--- config.mk ---
export PLATFORM = ihp-sg13g2
export DESIGN_NAME = memory_arbiter
export DESIGN_NICKNAME = d
export VERILOG_FILES = /design/src/rtl/arb_types_pkg.sv /design/src/rtl/prio_pick.sv /design/src/rtl/memory_arbiter.sv
export SDC_FILE = /design/constraint.sdc
export NUM_CORES = 1
export LEC_CHECK = 0
export ABC_AREA = 1
export BUFFER_PORTS_ARGS = -buffer_cell sg13g2_buf_4
export CORE_MARGIN = 24
export CORE_UTILIZATION = 31
export CTS_CLUSTER_DIAMETER = 40
export DETAILED_ROUTE_END_ITERATION = 12
export MAX_ROUTING_LAYER = Metal4
export PLACE_DENSITY = 0.8
export SYNTH_ARGS = -nofsm -noshare
export SYNTH_HDL_FRONTEND = slang
export SYNTH_SLANG_ARGS = --single-unit
--- constraint.sdc ---
create_clock -name CLK -period 0.9 [get_ports CLK]
set_clock_uncertainty 0.05 [all_clocks]
set_input_delay 0.045 -clock CLK [delete_from_list [all_inputs] [get_ports CLK]]
set_output_delay 0.045 -clock CLK [all_outputs]
set_load 0.1 [all_outputs]
--- src/rtl/arb_types_pkg.sv ---
// Shared types for the memory arbiter.
//   ramstate_t  : RAM status as reported by the RAM model (FREE/BUSY/ACCESS/ERROR)
//   arb_state_t : arbiter FSM states
//   REQ_IDX_W   : requester-index width for the default two-CPU build
//   idx_w()     : index width for n entries, never less than 1 bit
package arb_types_pkg;

  typedef enum logic [1:0] {
    FREE   = 2'd0,
    BUSY   = 2'd1,
    ACCESS = 2'd2,
    ERROR  = 2'd3
  } ramstate_t;

  typedef enum logic {
    ARB_IDLE = 1'b0,
    ARB_BUSY = 1'b1
  } arb_state_t;

  localparam int unsigned REQ_IDX_W = 2;

  function automatic int unsigned idx_w(input int unsigned n);
    return (n > 1) ? $clog2(n) : 1;
  endfunction

endpackage

--- src/rtl/prio_pick.sv ---
// Rotating priority picker. The first requester found when scanning upward from
// start (wrapping past N-1 back to 0) is granted.
//   req   in  N   request vector
//   start in  PW  index checked first
//   gnt   out N   one-hot grant
//   valid out 1   any request present
module prio_pick
  import arb_types_pkg::*;
#(
  parameter int unsigned N  = 2,
  parameter int unsigned PW = idx_w(N)
) (
  input  logic [N-1:0]  req,
  input  logic [PW-1:0] start,
  output logic [N-1:0]  gnt,
  output logic          valid
);

  // Two passes: indices at/above start first, then the wrapped-around ones.
  always_comb begin
    gnt   = '0;
    valid = 1'b0;
    for (int j = 0; j < int'(N); j++) begin
      if (!valid && req[j] && (j >= int'(start))) begin
        gnt[j] = 1'b1;
        valid  = 1'b1;
      end
    end
    for (int j = 0; j < int'(N); j++) begin
      if (!valid && req[j] && (j < int'(start))) begin
        gnt[j] = 1'b1;
        valid  = 1'b1;
      end
    end
  end

endmodule

--- src/rtl/memory_arbiter.sv ---
// Shares one single-ported RAM between the per-CPU icache and dcache ports.
// One word transaction is owned at a time; dcache requests beat icache requests.
// Optional macro ARB_ROUND_ROBIN_EN: rotating priority inside each class
// (otherwise lowest CPU index wins).
//
// Ports
//   CLK, RST            clock, asynchronous active-high reset
//   iREN, iaddr         icache read requests/addresses (per CPU)
//   dREN, dWEN, daddr,  dcache read/write requests, addresses, write data
//   dstore
//   iwait, dwait        1 = request not completing this cycle
//   iload, dload        ramload routed to the completing requester, else 0
//   ramREN, ramWEN,     RAM strobes, address and write data of the owner
//   ramaddr, ramstore
//   ramload, ramstate   RAM read data and status
//
// state    | meaning
// ARB_IDLE | no owner; winner of current requests is latched into owner
// ARB_BUSY | owner drives the RAM until ACCESS, or until it drops its request
//
// Requester index: 0..CPUS-1 are dcache ports, CPUS..2*CPUS-1 icache ports.
module memory_arbiter
  import arb_types_pkg::*;
#(
  parameter int unsigned CPUS   = 2,
  parameter int unsigned ADDR_W = 32,
  parameter int unsigned DATA_W = 32
) (
  input  logic                   CLK,
  input  logic                   RST,
  input  logic [CPUS-1:0]        iREN,
  input  logic [CPUS*ADDR_W-1:0] iaddr,
  input  logic [CPUS-1:0]        dREN,
  input  logic [CPUS-1:0]        dWEN,
  input  logic [CPUS*ADDR_W-1:0] daddr,
  input  logic [CPUS*DATA_W-1:0] dstore,
  output logic [CPUS-1:0]        iwait,
  output logic [CPUS-1:0]        dwait,
  output logic [CPUS*DATA_W-1:0] iload,
  output logic [CPUS*DATA_W-1:0] dload,
  output logic                   ramREN,
  output logic                   ramWEN,
  output logic [ADDR_W-1:0]      ramaddr,
  output logic [DATA_W-1:0]      ramstore,
  input  logic [DATA_W-1:0]      ramload,
  input  logic [1:0]             ramstate
);

  localparam int unsigned OW = idx_w(2 * CPUS);
  localparam int unsigned PW = idx_w(CPUS);

  arb_state_t      state, state_nxt;
  logic [OW-1:0]   owner, owner_nxt;
  logic [CPUS-1:0] dreq, d_gnt, i_gnt;
  logic            d_vld, i_vld;
  logic [PW-1:0]   d_start, i_start, d_sel, i_sel;
  logic            own_d, own_req, own_wen;
  logic [PW-1:0]   own_idx;
  logic [ADDR_W-1:0] own_addr;
  logic [DATA_W-1:0] own_store;

  assign dreq    = dREN | dWEN;
  assign own_d   = (owner < OW'(CPUS));
  assign own_idx = own_d ? PW'(owner) : PW'(owner - OW'(CPUS));

  // Owner's request, strobe direction, address and data.
  always_comb begin
    own_req   = 1'b0;
    own_wen   = 1'b0;
    own_addr  = '0;
    own_store = '0;
    for (int k = 0; k < int'(CPUS); k++) begin
      if (PW'(k) == own_idx) begin
        if (own_d) begin
          own_req   = dreq[k];
          own_wen   = dWEN[k];
          own_addr  = daddr[k*ADDR_W +: ADDR_W];
          own_store = dstore[k*DATA_W +: DATA_W];
        end else begin
          own_req  = iREN[k];
          own_addr = iaddr[k*ADDR_W +: ADDR_W];
        end
      end
    end
  end

`ifdef ARB_ROUND_ROBIN_EN
  // Pointers hold the index checked first; after a completion they move to
  // the port following the winner.
  logic [PW-1:0] d_ptr, i_ptr;
  logic          done;

  assign done = (state == ARB_BUSY) && own_req && (ramstate_t'(ramstate) == ACCESS);

  function automatic logic [PW-1:0] after(input logic [PW-1:0] p);
    return (p == PW'(CPUS - 1)) ? '0 : p + 1'b1;
  endfunction

  always_ff @(posedge CLK or posedge RST) begin
    if (RST) begin
      d_ptr <= '0;
      i_ptr <= '0;
    end else if (done) begin
      if (own_d) d_ptr <= after(own_idx);
      else       i_ptr <= after(own_idx);
    end
  end

  assign d_start = d_ptr;
  assign i_start = i_ptr;
`else
  assign d_start = '0;
  assign i_start = '0;
`endif

  prio_pick #(.N(CPUS), .PW(PW)) u_pick_d (
    .req(dreq), .start(d_start), .gnt(d_gnt), .valid(d_vld)
  );

  prio_pick #(.N(CPUS), .PW(PW)) u_pick_i (
    .req(iREN), .start(i_start), .gnt(i_gnt), .valid(i_vld)
  );

  always_comb begin
    d_sel = '0;
    i_sel = '0;
    for (int k = 0; k < int'(CPUS); k++) begin
      if (d_gnt[k]) d_sel = PW'(k);
      if (i_gnt[k]) i_sel = PW'(k);
    end
  end

  always_ff @(posedge CLK or posedge RST) begin
    if (RST) begin
      state <= ARB_IDLE;
      owner <= '0;
    end else begin
      state <= state_nxt;
      owner <= owner_nxt;
    end
  end

  always_comb begin
    state_nxt = state;
    owner_nxt = owner;
    dwait     = dreq;
    iwait     = iREN;
    dload     = '0;
    iload     = '0;
    ramREN    = 1'b0;
    ramWEN    = 1'b0;
    ramaddr   = '0;
    ramstore  = '0;
    case (state)
      ARB_IDLE: begin
        if (d_vld) begin
          owner_nxt = OW'(d_sel);
          state_nxt = ARB_BUSY;
        end else if (i_vld) begin
          owner_nxt = OW'(i_sel) + OW'(CPUS);
          state_nxt = ARB_BUSY;
        end
      end
      ARB_BUSY: begin
        if (!own_req) begin
          // Owner withdrew: strobes already gated off, release next cycle.
          state_nxt = ARB_IDLE;
        end else begin
          ramWEN   = own_wen;
          ramREN   = !own_wen;
          ramaddr  = own_addr;
          ramstore = own_d ? own_store : '0;
          // ERROR keeps the strobes up so the RAM sees the access again.
          if (ramstate_t'(ramstate) == ACCESS) begin
            state_nxt = ARB_IDLE;
            for (int k = 0; k < int'(CPUS); k++) begin
              if (PW'(k) == own_idx) begin
                if (own_d) begin
                  dwait[k]                  = 1'b0;
                  dload[k*DATA_W +: DATA_W] = ramload;
                end else begin
                  iwait[k]                  = 1'b0;
                  iload[k*DATA_W +: DATA_W] = ramload;
                end
              end
            end
          end
        end
      end
      default: state_nxt = ARB_IDLE;
    endcase
  end

`ifndef SYNTHESIS
  // A dcache must not flip between read and write while it owns the RAM.
  a_dir_stable: assert property (
    @(posedge CLK) disable iff (RST)
      (state == ARB_BUSY && own_d && own_req && $past(state == ARB_BUSY && own_req))
        |-> $stable(own_wen)
  );
`endif

endmodule

--- ihp-sg13g2_excerpts/config.mk ---
# Some lines of ihp-sg13g2/config.mk
# The design's config.mk overrides what is set with ?=.
export DONT_USE_CELLS += \
sg13g2_lgcp_1 \
sg13g2_sighold \
sg13g2_slgcp_1 \
sg13g2_dfrbp_2
export MIN_ROUTING_LAYER    ?= Metal2
export MAX_ROUTING_LAYER    ?= Metal5
--- ihp-sg13g2_excerpts/tech.lef ---
# Some lines of ihp-sg13g2/lef/sg13g2_tech.lef
LAYER Metal1
  TYPE ROUTING ;
  DIRECTION HORIZONTAL ;
  PITCH 0.42 ;
  WIDTH 0.16 ;
END Metal1
LAYER Metal2
  TYPE ROUTING ;
  DIRECTION VERTICAL ;
  PITCH 0.48 ;
  WIDTH 0.20 ;
END Metal2
LAYER Metal3
  TYPE ROUTING ;
  DIRECTION HORIZONTAL ;
  PITCH 0.42 ;
  WIDTH 0.20 ;
END Metal3
LAYER Metal4
  TYPE ROUTING ;
  DIRECTION VERTICAL ;
  PITCH 0.48 ;
  WIDTH 0.20 ;
END Metal4
LAYER Metal5
  TYPE ROUTING ;
  DIRECTION HORIZONTAL ;
  PITCH 0.42 ;
  WIDTH 0.20 ;
END Metal5
# Some lines of ihp-sg13g2/lef/sg13g2_stdcell.lef
SITE CoreSite
  CLASS CORE ;
  SIZE 0.48 BY 3.78 ;
END CoreSite
--- ihp-sg13g2_excerpts/setRC.tcl ---
# Some lines of ihp-sg13g2/setRC.tcl
# Resistance in kohm and capacitance in pF, per um of wire. Final timing uses extracted values instead.
set_layer_rc -layer Metal2 -resistance 2.53519E-03 -capacitance 1.69121E-04
set_layer_rc -layer Metal3 -resistance 1.54329E-03 -capacitance 1.82832E-04
set_layer_rc -layer Metal4 -resistance 6.31424E-04 -capacitance 1.66454E-04
set_layer_rc -layer Metal5 -resistance 6.84051E-04 -capacitance 8.57431E-05
set_wire_rc -signal -resistance 2.07259E-03 -capacitance 1.73072E-04
set_wire_rc -clock -resistance 2.48603E-03 -capacitance 1.44812E-04
--- ihp-sg13g2_excerpts/cells.lib ---
/* Excerpt of the cell library that the flow read, with its values unchanged. It holds, for a
   selection of cell families, the type with the most instances after synthesis (run 1). Some cells
   of the worst setup path after synthesis (run 1) are included. Delay tables are given for some
   arcs of that path, cut to the rows and columns near its slews and loads. The other tables are
   samples, cut to their first index points. Other cells, attributes and tables are omitted. */
/* ihp-sg13g2/lib/sg13g2_stdcell_typ_1p20V_25C.lib */
library (sg13g2_stdcell_typ_1p20V_25C) {
  delay_model : table_lookup;
  capacitive_load_unit (1,pf);
  leakage_power_unit : "1pW";
  time_unit : "1ns";
  voltage_unit : "1V";
  input_threshold_pct_fall : 50;
  input_threshold_pct_rise : 50;
  nom_temperature : 25;
  nom_voltage : 1.2;
  output_threshold_pct_fall : 50;
  output_threshold_pct_rise : 50;
  slew_lower_threshold_pct_fall : 20;
  slew_lower_threshold_pct_rise : 20;
  slew_upper_threshold_pct_fall : 80;
  slew_upper_threshold_pct_rise : 80;
  operating_conditions (sg13g2_stdcell_typ_1p20V_25C) {
    process : 1;
    temperature : 25;
    voltage : 1.2;
  }
  power_lut_template (POWER_7x7ds1) {
    variable_1 : input_transition_time;
    variable_2 : total_output_net_capacitance;
  }
  lu_table_template (TIMING_DELAY_7x7ds1) {
    variable_1 : input_net_transition;
    variable_2 : total_output_net_capacitance;
  }
  cell (sg13g2_a22oi_1) {
    area : 10.8486;
    cell_leakage_power : 138.865;
    pin (Y) {
      direction : "output";
      function : "!((A1*A2)+(B1*B2))";
    }
    pin (A1) {
      direction : "input";
      capacitance : 0.00310361;
    }
    pin (A2) {
      direction : "input";
      capacitance : 0.00309569;
    }
    pin (B1) {
      direction : "input";
      capacitance : 0.00303787;
    }
    pin (B2) {
      direction : "input";
      capacitance : 0.00301539;
    }
  }
  cell (sg13g2_buf_8) {
    area : 23.5872;
    pin (X) {
      direction : "output";
      function : "A";
      timing () {
        related_pin : "A";
        timing_sense : positive_unate;
        timing_type : combinational;
        cell_fall (TIMING_DELAY_7x7ds1) {
          index_1 ("0.0186, 0.0966");
          index_2 ("0.001, 0.1872");
          values ( \
            "0.0630408, 0.128584", \
            "0.100198, 0.166951" \
          );
        }
      }
    }
    pin (A) {
      direction : "input";
      capacitance : 0.00856578;
    }
  }
  cell (sg13g2_dfrbpq_1) {
    area : 48.9888;
    pin (Q) {
      direction : "output";
      function : "IQ";
      timing () {
        related_pin : "CLK";
        timing_sense : non_unate;
        timing_type : rising_edge;
        cell_fall (TIMING_DELAY_7x7ds1) {
          index_1 ("0.0186, 0.0966");
          index_2 ("0.001, 0.0234");
          values ( \
            "0.154285, 0.209118", \
            "0.191894, 0.246853" \
          );
        }
      }
    }
    pin (CLK) {
      direction : "input";
      capacitance : 0.00276968;
    }
    pin (D) {
      direction : "input";
      capacitance : 0.00141962;
    }
    pin (RESET_B) {
      direction : "input";
      capacitance : 0.00508666;
    }
    ff (IQ,IQN) {
      clear : "RESET_B'";
      clocked_on : "CLK";
      next_state : "D";
    }
  }
  cell (sg13g2_inv_1) {
    area : 5.4432;
    cell_leakage_power : 63.0032;
    pin (Y) {
      direction : "output";
      function : "!(A)";
    }
    pin (A) {
      direction : "input";
      capacitance : 0.00286745;
    }
  }
  cell (sg13g2_inv_2) {
    area : 7.2576;
    pin (Y) {
      direction : "output";
      function : "!(A)";
      timing () {
        related_pin : "A";
        timing_sense : negative_unate;
        timing_type : combinational;
        cell_rise (TIMING_DELAY_7x7ds1) {
          index_1 ("0.0186, 0.0966");
          index_2 ("0.001, 0.0468");
          values ( \
            "0.0178818, 0.0843021", \
            "0.0336635, 0.126716" \
          );
        }
        cell_fall (TIMING_DELAY_7x7ds1) {
          index_1 ("0.0186, 0.0966, 0.174");
          index_2 ("0.001, 0.0468");
          values ( \
            "0.0173028, 0.0716669", \
            "0.0342181, 0.117249", \
            "0.0429622, 0.15119" \
          );
        }
      }
    }
    pin (A) {
      direction : "input";
      capacitance : 0.00567488;
    }
  }
  cell (sg13g2_nand2_2) {
    area : 10.8864;
    pin (Y) {
      direction : "output";
      function : "!(A*B)";
      timing () {
        related_pin : "A";
        timing_sense : negative_unate;
        timing_type : combinational;
        cell_rise (TIMING_DELAY_7x7ds1) {
          index_1 ("0.0186, 0.0966");
          index_2 ("0.001, 0.0468, 0.078");
          values ( \
            "0.0204448, 0.0866931, 0.130066", \
            "0.0389719, 0.129352, 0.17423" \
          );
        }
      }
    }
    pin (A) {
      direction : "input";
      capacitance : 0.00559162;
    }
    pin (B) {
      direction : "input";
      capacitance : 0.00571313;
    }
  }
  cell (sg13g2_nand2b_1) {
    area : 9.072;
    cell_leakage_power : 128.618;
    pin (Y) {
      direction : "output";
      function : "!(!A_N*B)";
    }
    pin (A_N) {
      direction : "input";
      capacitance : 0.00224218;
    }
    pin (B) {
      direction : "input";
      capacitance : 0.00302537;
    }
  }
  cell (sg13g2_nor3_1) {
    area : 9.072;
    cell_leakage_power : 95.0841;
    pin (Y) {
      direction : "output";
      function : "!(A+B+C)";
      timing () {
        related_pin : "C";
        timing_sense : negative_unate;
        timing_type : combinational;
        cell_rise (TIMING_DELAY_7x7ds1) {
          index_1 ("0.0186, 0.0966");
          index_2 ("0.039, 0.0648, 0.108");
          values ( \
            "0.392517, 0.618077, 0.995398", \
            "0.42247, 0.648649, 1.02742" \
          );
        }
      }
      internal_power () {
        related_pin : "C";
        rise_power (POWER_7x7ds1) {
          index_1 ("0.0186, 0.0966");
          index_2 ("0.001, 0.0234, 0.039");
          values ( \
            "0.00333837, 0.00370559, 0.00369836", \
            "0.00318666, 0.00346449, 0.00348144" \
          );
        }
      }
    }
    pin (A) {
      direction : "input";
      capacitance : 0.00301098;
    }
    pin (B) {
      direction : "input";
      capacitance : 0.00302226;
    }
    pin (C) {
      direction : "input";
      capacitance : 0.00289876;
    }
  }
  cell (sg13g2_o21ai_1) {
    area : 9.072;
    cell_leakage_power : 126.64;
    pin (Y) {
      direction : "output";
      function : "!((A1+A2)*B1)";
    }
    pin (A1) {
      direction : "input";
      capacitance : 0.00337155;
    }
    pin (A2) {
      direction : "input";
      capacitance : 0.0033406;
    }
    pin (B1) {
      direction : "input";
      capacitance : 0.00320963;
    }
  }
}
; ---- Use of the excerpt's cells after synthesis (run 1)
[synth_cells_by_type]
columns = cell, count, area_um2
row1 = nor3_1, 153, 1388.0
row2 = a22oi_1, 65, 705.2
row3 = inv_1, 38, 206.8
row4 = o21ai_1, 34, 308.4
row5 = nand2b_1, 32, 290.3
row6 = buf_8, 21, 495.3
row7 = inv_2, 8, 58.1
row8 = nand2_2, 6, 65.3
row9 = dfrbpq_1, 3, 147.0
row10 = types not in the excerpt (12), 105, 985.2
row11 = total, 465, 4649.7

; ---- Cell delays on the worst setup path before layout (run 1)
; OpenSTA, ideal clock, no wires.
[synth_path_start]
path_type = register -> output
launch_clock_arrival_ns = 0.0000
[synth_arcs]
columns = cell, arc, edges, input_transition_ns, load_cap_pF, cell_delay_ns, out_arrival_ns
row1 = dfrbpq_1, CLK to Q, rise to fall, 0.0000, 0.0084, 0.1635, 0.1635
row2 = buf_8, A to X, fall to fall, 0.0358, 0.0214, 0.0784, 0.2419
row3 = inv_2, A to Y, fall to rise, 0.0242, 0.0114, 0.0345, 0.2764
row4 = nand2_2, A to Y, rise to fall, 0.0314, 0.0142, 0.0611, 0.3374
row5 = nor2b_2, A to Y, fall to rise, 0.0556, 0.0030, 0.0468, 0.3842
row6 = nor2_1, A to Y, rise to fall, 0.0378, 0.0055, 0.0430, 0.4272
row7 = nand2_2, A to Y, fall to rise, 0.0314, 0.0115, 0.0395, 0.4667
row8 = inv_2, A to Y, rise to fall, 0.0391, 0.0168, 0.0432, 0.5099
row9 = buf_8, A to X, fall to fall, 0.0347, 0.0842, 0.1001, 0.6100
row10 = buf_8, A to X, fall to fall, 0.0470, 0.0282, 0.0862, 0.6962
row11 = nor3_1, C to Y, fall to rise, 0.0270, 0.1000, 0.9290, 1.6252
[synth_capture]
arrival_ns = 1.6252
required_ns = 0.8050
slack_ns = -0.8202

==> impl_metrics.json, run 1 <==
{
  "outcome": "did not finish",
  "haltStage": "4_1_cts",
  "stop_error": "[ERROR DPL-0038] Utilization greater than 100%, impossible to legalize",
  "synth_fp_nets": 699,
  "yosys_warnings": 1,
  "yosysUniqueCellTypes": 21,
  "postCtsSetupBuffers": 13,
  "htree_levels": 1,
  "seq_area_frac_synth": 0.03161,
  "clock_sinks": 3,
  "hpwl_mm": 31.66,
  "start_util": 0.3244,
  "syn-instance-count": 465,
  "cts_inserted_buffers": 3,
  "synth_area_mm2": 0.004652,
  "ctsRootBufferMaster": "buf_4",
  "rows": 31,
  "globalplace.congestion": 0.8513,
  "numPortBuffers": 431,
  "clock_path_buffers": 2,
  "dieWidth_um": 170.5,
  "dieHeight_um": 170.5,
  "synth_area_per_cell_um2": 10.00,
  "ios": 432,
  "cts-hold-fix-buffers": 0,
  "synth_seq_cells": 3,
  "cts.repair.resized": 385,
  "dp.cells": 973
}
==> synth_stat cells, drive strengths merged <==
| cell | number | area share |
|---|---|---|
| a22oi | 65 | 0.15 |
| nand3b | 1 | 0.0027 |
| buf | 58 | 0.17 |
| o21ai | 34 | 0.066 |
| and2 | 1 | 0.0020 |
| nor3 | 160 | 0.32 |
| nor2 | 17 | 0.027 |
| a21oi | 34 | 0.075 |
| nand2b | 32 | 0.062 |
| dfrbpq | 3 | 0.032 |
| nor2b | 3 | 0.0066 |
| inv | 47 | 0.059 |
| nand2 | 10 | 0.020 |
==> cell families after synthesis <==
kind of cell,share of synthesized area
DFF,0.03161
and+or+nand+nor,0.4437
buffers and inverters,0.2322
AOI/OAI and AO/OA,0.2925
==> per-stage QoR <==
step | area (um2) | setup WS, ns | TNS (ns) | utilization
2_1_floorplan | 5358 | -0.8014 | -113.63 | -
3_3_place_gp | 12130 | -0.2917 | -47.98 | 0.8459
3_5_place_dp | 12130 | -0.3838 | -58.76 | 0.8459
==> run 2, diff against run 1 <==
--- a/config.mk
+++ b/config.mk
@@ -8,11 +8,9 @@
 export ABC_AREA = 1
 export BUFFER_PORTS_ARGS = -buffer_cell sg13g2_buf_4
 export CORE_MARGIN = 24
-export CORE_UTILIZATION = 31
-export CTS_CLUSTER_DIAMETER = 40
+export CORE_UTILIZATION = 20
 export DETAILED_ROUTE_END_ITERATION = 12
-export MAX_ROUTING_LAYER = Metal4
-export PLACE_DENSITY = 0.8
+export PLACE_DENSITY_LB_ADDON = 0.15
 export SYNTH_ARGS = -nofsm -noshare
 export SYNTH_HDL_FRONTEND = slang
 export SYNTH_SLANG_ARGS = --single-unit
==> constraint.sdc (replaced) <==
create_clock -name CLK -period 1.2 [get_ports CLK]
set_clock_uncertainty 0.05 [all_clocks]
set_input_delay 0.06 -clock CLK [delete_from_list [all_inputs] [get_ports CLK]]
set_output_delay 0.06 -clock CLK [all_outputs]
set_load 0.1 [all_outputs]
==> run 2 against run 1 <==
Net effect:
- the flow now finishes, with violations (setup timing)
- synthesized cell count unchanged
- area after synthesis unchanged
==> impl_metrics.json, run 2 <==
{
  "wl_metal2_mm": 21.60,
  "crit_chain": "nand2_2 > nor2_2 > nor2_2 > nand2_2 > buf_8 > inv_16 > buf_16 > buf_8 > nor3_2 > buf_8",
  "antenna_cells": 0,
  "critical_path_arrival_ns": 1.22,
  "crit_type": "reg -> out",
  "power_frac_seq": 0.017,
  "globalplace.congestion": 0.6560,
  "grt_max_degree": 9,
  "slew_headroom": 0.9293,
  "synth_most_common_cell": "nor3_1",
  "avgRoutedWirePerCell_um": 39.51,
  "combPwrFrac": 0.968,
  "fmax_ghz": 0.7520,
  "rsz0062_at_grt": "true",
  "p_switching_mw": 7.973,
  "dr.first_iter.drc_count": 417,
  "worst_pin_slew_ns": 0.1772,
  "synth_ff_type": "dfrbpq_1",
  "fin_area_mm2": 0.01626,
  "dp.cells": 958,
  "layout_common_cells": "buf_4, buf_8, nor3_2, a22oi_1, buf_1",
  "final_cell_count_no_fill": 991,
  "hold_viol": 0,
  "final_util": 0.7248,
  "p_per_area_mw_per_mm2": 921.3,
  "rows": 39,
  "endpoint_kind": "output port",
  "routed_via_density": 5.707,
  "critical_path_buf_inv_count": 5,
  "syn-instance-count": 465,
  "clk_pin_slew_worst_paths_ns": 0.02,
  "clk-insertion-delay-late_ns": 0.12,
  "slowest_stage": "dfrbpq_2",
  "drv_slew": 0,
  "wl_metal4_um": 865,
  "metal3WireLength_mm": 16.67,
  "layout_commonest_cell": "buf_4",
  "timing.final.ws_setup_ns": -0.1298,
  "numPortBuffers": 431,
  "yosysUniqueCellTypes": 21,
  "setup_viol": 191,
  "setup_tns_ns": -10.54,
  "seq_area_frac_synth": 0.03161,
  "dieHeight_um": 200.5,
  "synth.top_cells.by_area": "nor3_1, a22oi_1, buf_8",
  "grt.total_usage": 0.1176,
  "post-route-period-util": 1.108,
  "synth_fp_nets": 699,
  "p_leak_nw": 668.7,
  "clock_path_buffers": 2,
  "grt_first_pass_wirelength_mm": 51.15,
  "hpwl_mm": 30.08,
  "start_util": 0.2074,
  "grt_pass1_vias": 5621,
  "synth_top_area_frac": 0.2985,
  "synth_area_per_cell_um2": 10.00,
  "ir_worst_vdd_mv": 52.53,
  "synth_top_cells_by_count": "nor3_1, a22oi_1, inv_1",
  "cp_common_cell": "buf_8",
  "postRouteAntennaNets": 0,
  "drv_fanout": 0,
  "cts-hold-fix-buffers": 0,
  "die_area_mm2": 0.04021,
  "drive_gt1_frac": 0.7719,
  "critPathTopFamily": "buffers and inverters",
  "tap_cells": 0,
  "hp-class": "in -> async",
  "htree_levels": 1,
  "p_int_mw": 7.005,
  "routed_wl_mm": 39.15,
  "vias": 5656,
  "synth_seq_cells": 3,
  "dieWidth_um": 200.5,
  "dpl_cell_area_mm2": 0.01206,
  "synth_area_mm2": 0.004652,
  "yosys_warnings": 1,
  "reg.largest.list": "owner (2), state (1)",
  "reg2regPathDepth": 8,
  "clockPowerShare": 0.015,
  "grt.overflow.total": 0,
  "p_sw_frac": 0.5323,
  "outcome": "finished, violations left",
  "required_ns": 1.09,
  "maxCapViolations": 0,
  "largest_register": "owner",
  "place_ws_ns": -0.1248,
  "worstPathMaxFanout": 8,
  "areaGrowthSynthToFinish_pct": 249.5,
  "fin_crit_ns": 1.330,
  "violations": "setup timing",
  "drc": 0,
  "ctsRootBufferMaster": "buf_8",
  "startpoint_type": "register",
  "firstDrtPassIters": 4,
  "core_area_mm2": 0.02243,
  "final.fill_count": 937,
  "yosys.area.top_type": "nor3_1",
  "cts_tree": "done",
  "cts_inserted_buffers": 3,
  "worst-path-stages": 10,
  "cp_slowest_stage_delay_ns": 0.23,
  "clock_sinks": 3,
  "ios": 432,
  "antenna_found_initial": 0,
  "largest_reg_flops": 2,
  "nets": 1226
}
## run 2: cell counts after synthesis
Identical to the previous run, type by type.
## run 2: metrics by stage
| stage | power [mW] | hold slack [ns] |
|---|---|---|
| after detailed placement | 10.17 | 0.2596 |
| after global routing | 15.46 | 0.1438 |
| after global placement | 10.08 | 0.2574 |
| after CTS | 13.38 | 0.1370 |
| after floorplan | 7.575 | 0.1744 |
| final | 14.98 | 0.1345 |
## run 2: final cells by class
cell class	count	area (um2)	share of cell area
clock buffer	3	70.76	0.004352
sequential	3	152.4	0.009374
clock inverter	1	5.443	0.0003348
multi-input combinational	357	4712	0.2898
timing repair buffer	580	10990	0.6757
inverter	47	332.0	0.02042
## run 2: what timing repair did
action / CTS / global route
pin swaps: 22 / 36
setup buffers: 11 / 19
endpoints found under the setup margin: 194 / 193
resized for setup: 369 / 75
## run 2: metal layers
metal / vias to the layer above / track usage / part of all wire
Metal5: - / 0 / 0.00043
Metal4: 4 / 0.002446 / 0.022
Metal3: 158 / 0.1745 / 0.43
Metal2: 2771 / 0.3088 / 0.55
Metal1: 2723 / - / -
## run 2: worst register-to-register path: stages, from the launching register on
cell	delay, ns
dfrbpq_2	0.23
nand2_2	0.09
nor2_2	0.07
nor2_2	0.04
nand2_2	0.05
nand2_2	0.11
buf_1	0.09
buf_1	0.06
a21oi_1	0.08
## run 2: path summary, 6_finish.rpt
path / slack [ns] / to / from
min in group CLK: 0.16 / owner[0] / iREN[0]
hold / removal: 0.13 / owner[1] / RST
setup reg to reg: 0.19 / state / owner[1]
max in group asynchronous: 0.94 / state / RST
setup / recovery: -0.13 / dload[11] / owner[1]
hold reg to reg: 0.35 / owner[1] / owner[1]
## run 2: cells by family after synthesis
family                 after synthesis  synth area share
and+or+nand+nor                    224            0.4437
buffers and inverters              105            0.2322
AOI/OAI and AO/OA                  133            0.2925
DFF                                  3           0.03161
## run 2: power groups by stage
stage,clock (mW),sequential [mW],combinational (mW)
6_report,0.231,0.254,14.5
4_1_cts,0.233,0.251,12.9
5_1_grt,0.243,0.259,15.0
2_1_floorplan,0,0.219,7.36
3_5_place_dp,0,0.246,9.93
3_3_place_gp,0,0.242,9.84
Power figures use the tool's default switching activity.
==> run 3, diff against run 2 <==
--- a/config.mk
+++ b/config.mk
@@ -13,4 +13,5 @@
 export PLACE_DENSITY_LB_ADDON = 0.15
 export SYNTH_ARGS = -nofsm -noshare
 export SYNTH_HDL_FRONTEND = slang
+export SYNTH_HIERARCHICAL = 1
 export SYNTH_SLANG_ARGS = --single-unit
==> run 3 against run 2 <==
Net effect:
- the run still ends with setup timing unresolved
- worst hold slack improved by 0.023 ns
- clock power increased by 2%
- combinational power decreased by 8%
- sequential cell count unchanged
- routed wire length decreased by 1.7%
- non-clock buffer count decreased by 6
- global-route usage decreased by 0.52 points
- sequential share of layout area about the same
- cell area decreased by 0.67%
- clock-buffer cell count unchanged
- synthesized cell count increased by 2.4%
- critical endpoint is now ramstore[15]
==> impl_metrics.json, run 3 <==
{
  "clk-insertion-delay-late_ns": 0.12,
  "firstDrtPassIters": 4,
  "final_util": 0.7177,
  "grt_first_pass_wirelength_mm": 49.24,
  "worstPathMaxFanout": 7,
  "p_switching_mw": 7.662,
  "ir_worst_vdd_mv": 28.19,
  "rows": 39,
  "rsz0062_at_grt": "true",
  "clock_path_buffers": 2,
  "syn-instance-count": 476,
  "worst_pin_slew_ns": 0.2374,
  "tap_cells": 0,
  "grt.total_usage": 0.1124,
  "critical_path_arrival_ns": 1.21,
  "areaGrowthSynthToFinish_pct": 245.5,
  "p_leak_nw": 675.8,
  "dieWidth_um": 200.9,
  "cp_slowest_stage_delay_ns": 0.21,
  "clockPowerShare": 0.017,
  "slew_headroom": 0.9053,
  "timing.final.ws_setup_ns": -0.1236,
  "reg.largest.list": "owner (2), state (1)",
  "grt_max_degree": 9,
  "largest_register": "owner",
  "globalplace.congestion": 0.6481,
  "cp_common_cell": "nand2_2",
  "hold_viol": 0,
  "endpoint_kind": "output port",
  "layout_commonest_cell": "buf_4",
  "outcome": "finished, violations left",
  "combPwrFrac": 0.967,
  "synth_area_per_cell_um2": 9.819,
  "dieHeight_um": 200.9,
  "antenna_cells": 0,
  "setup_viol": 181,
  "grt_pass1_vias": 5597,
  "hpwl_mm": 30.24,
  "ctsRootBufferMaster": "buf_8",
  "power_frac_seq": 0.016,
  "numPortBuffers": 431,
  "use_metal4": 0.002217,
  "required_ns": 1.09,
  "htree_levels": 1,
  "drv_fanout": 0,
  "use_metal2": 0.2824,
  "violations": "setup timing",
  "core_area_mm2": 0.02250,
  "crit_chain": "inv_4 > nand2_2 > nor2_2 > nor2_2 > nand2_2 > nand2_2 > buf_4 > buf_2 > nor3_2 > buf_8",
  "dr.first_iter.drc_count": 371,
  "die_area_mm2": 0.04035,
  "yosys_warnings": 5,
  "avgRoutedWirePerCell_um": 38.59,
  "ff_latch_area_um2": 150.6,
  "slowest_stage": "dfrbpq_2",
  "routed_via_density": 5.503,
  "synth_area_mm2": 0.004674,
  "p_per_area_mw_per_mm2": 859.4,
  "clock_sinks": 3,
  "largest_reg_flops": 2,
  "use_metal3": 0.1766,
  "vias": 5486,
  "cts_tree": "done",
  "cts_inserted_buffers": 3,
  "p_int_mw": 6.217,
  "whs_ns": 0.1576,
  "p_sw_frac": 0.5520,
  "multi_input_area_mm2": 0.004754,
  "clk_pin_slew_worst_paths_ns": 0.02,
  "nets": 1232,
  "drv_slew": 0,
  "busiest_layer": "Metal2",
  "hp-class": "in -> async",
  "fin_crit_ns": 1.324,
  "post-route-period-util": 1.103,
  "ios": 432,
  "crit_type": "reg -> out",
  "place_ws_ns": -0.07035,
  "start_util": 0.2077,
  "antenna_found_initial": 0,
  "startpoint_type": "register",
  "maxCapViolations": 0,
  "drive_gt1_frac": 0.7643,
  "fmax_ghz": 0.7555,
  "grt.overflow.total": 0,
  "final.fill_count": 975,
  "layout_common_cells": "buf_4, buf_8, nor3_2, a22oi_1, inv_1",
  "routed_wl_mm": 38.48,
  "drc": 0,
  "postRouteAntennaNets": 0
}
## run 3: worst paths after layout
kind                       startpoint            to  slack, ns  cells after the start
min in group CLK              iREN[1]      owner[0]       0.25                      5
hold reg to reg              owner[1]      owner[1]       0.45                      3
hold / removal                    RST      owner[1]       0.16                      2
setup reg to reg             owner[1]         state       0.17                      9
setup / recovery             owner[1]  ramstore[15]      -0.12                     10
max in group asynchronous         RST      owner[0]       0.92                      2
## run 3: layout make-up
class	instances	share of cell area
clock inverters	1	0.0003370
multi-input cells	362	0.2943
flip-flops and latches	3	0.009325
clock buffers	3	0.004382
repair buffers	574	0.6686
tie cells	2	0.0008988
inverters	52	0.02213
## run 3: stage by stage
stage,area [um2],setup TNS (ns),std cells,power (mW)
2_1_floorplan,5242,-62.23,477,7.237
3_3_place_gp,12070,-0.08003,968,9.863
3_5_place_dp,12070,-1.480,968,9.954
4_1_cts,14790,-5.746,983,12.07
5_1_grt,16150,-20.06,997,14.34
6_report,16150,-10.36,997,13.88
## run 3: worst max-delay path, delay by kind of cell, from the launching register on
family / cells / cell delay (ns)
and+or+nand+nor: 6 / 0.47
buffers and inverters: 4 / 0.42
DFF: 1 / 0.21
## run 3: per-layer routing
layer   wire length, um  share of wire  up-vias
Metal5                0              0        -
Metal4              614          0.016        0
Metal3            16930           0.44      110
Metal2            20930           0.54     2634
Metal1                -              -     2742
## run 3: what timing repair did
action / 4_1_cts / 5_1_grt
setup endpoints to repair: 193 / 194
endpoints found under the hold margin: 0 / 0
pin swaps: 24 / 56
resized for setup: 326 / 127
hold buffers: 0 / 0
setup buffers: 12 / 17
cloned: 0 / 0
## run 3: power groups by stage
stage | clock network [mW] | registers, mW | logic, mW
CTS | 0.234 | 0.221 | 11.6
global route | 0.249 | 0.226 | 13.9
detailed placement | 0 | 0.218 | 9.74
finish | 0.236 | 0.224 | 13.4
global placement | 0 | 0.216 | 9.65
floorplan | 0 | 0.203 | 7.03
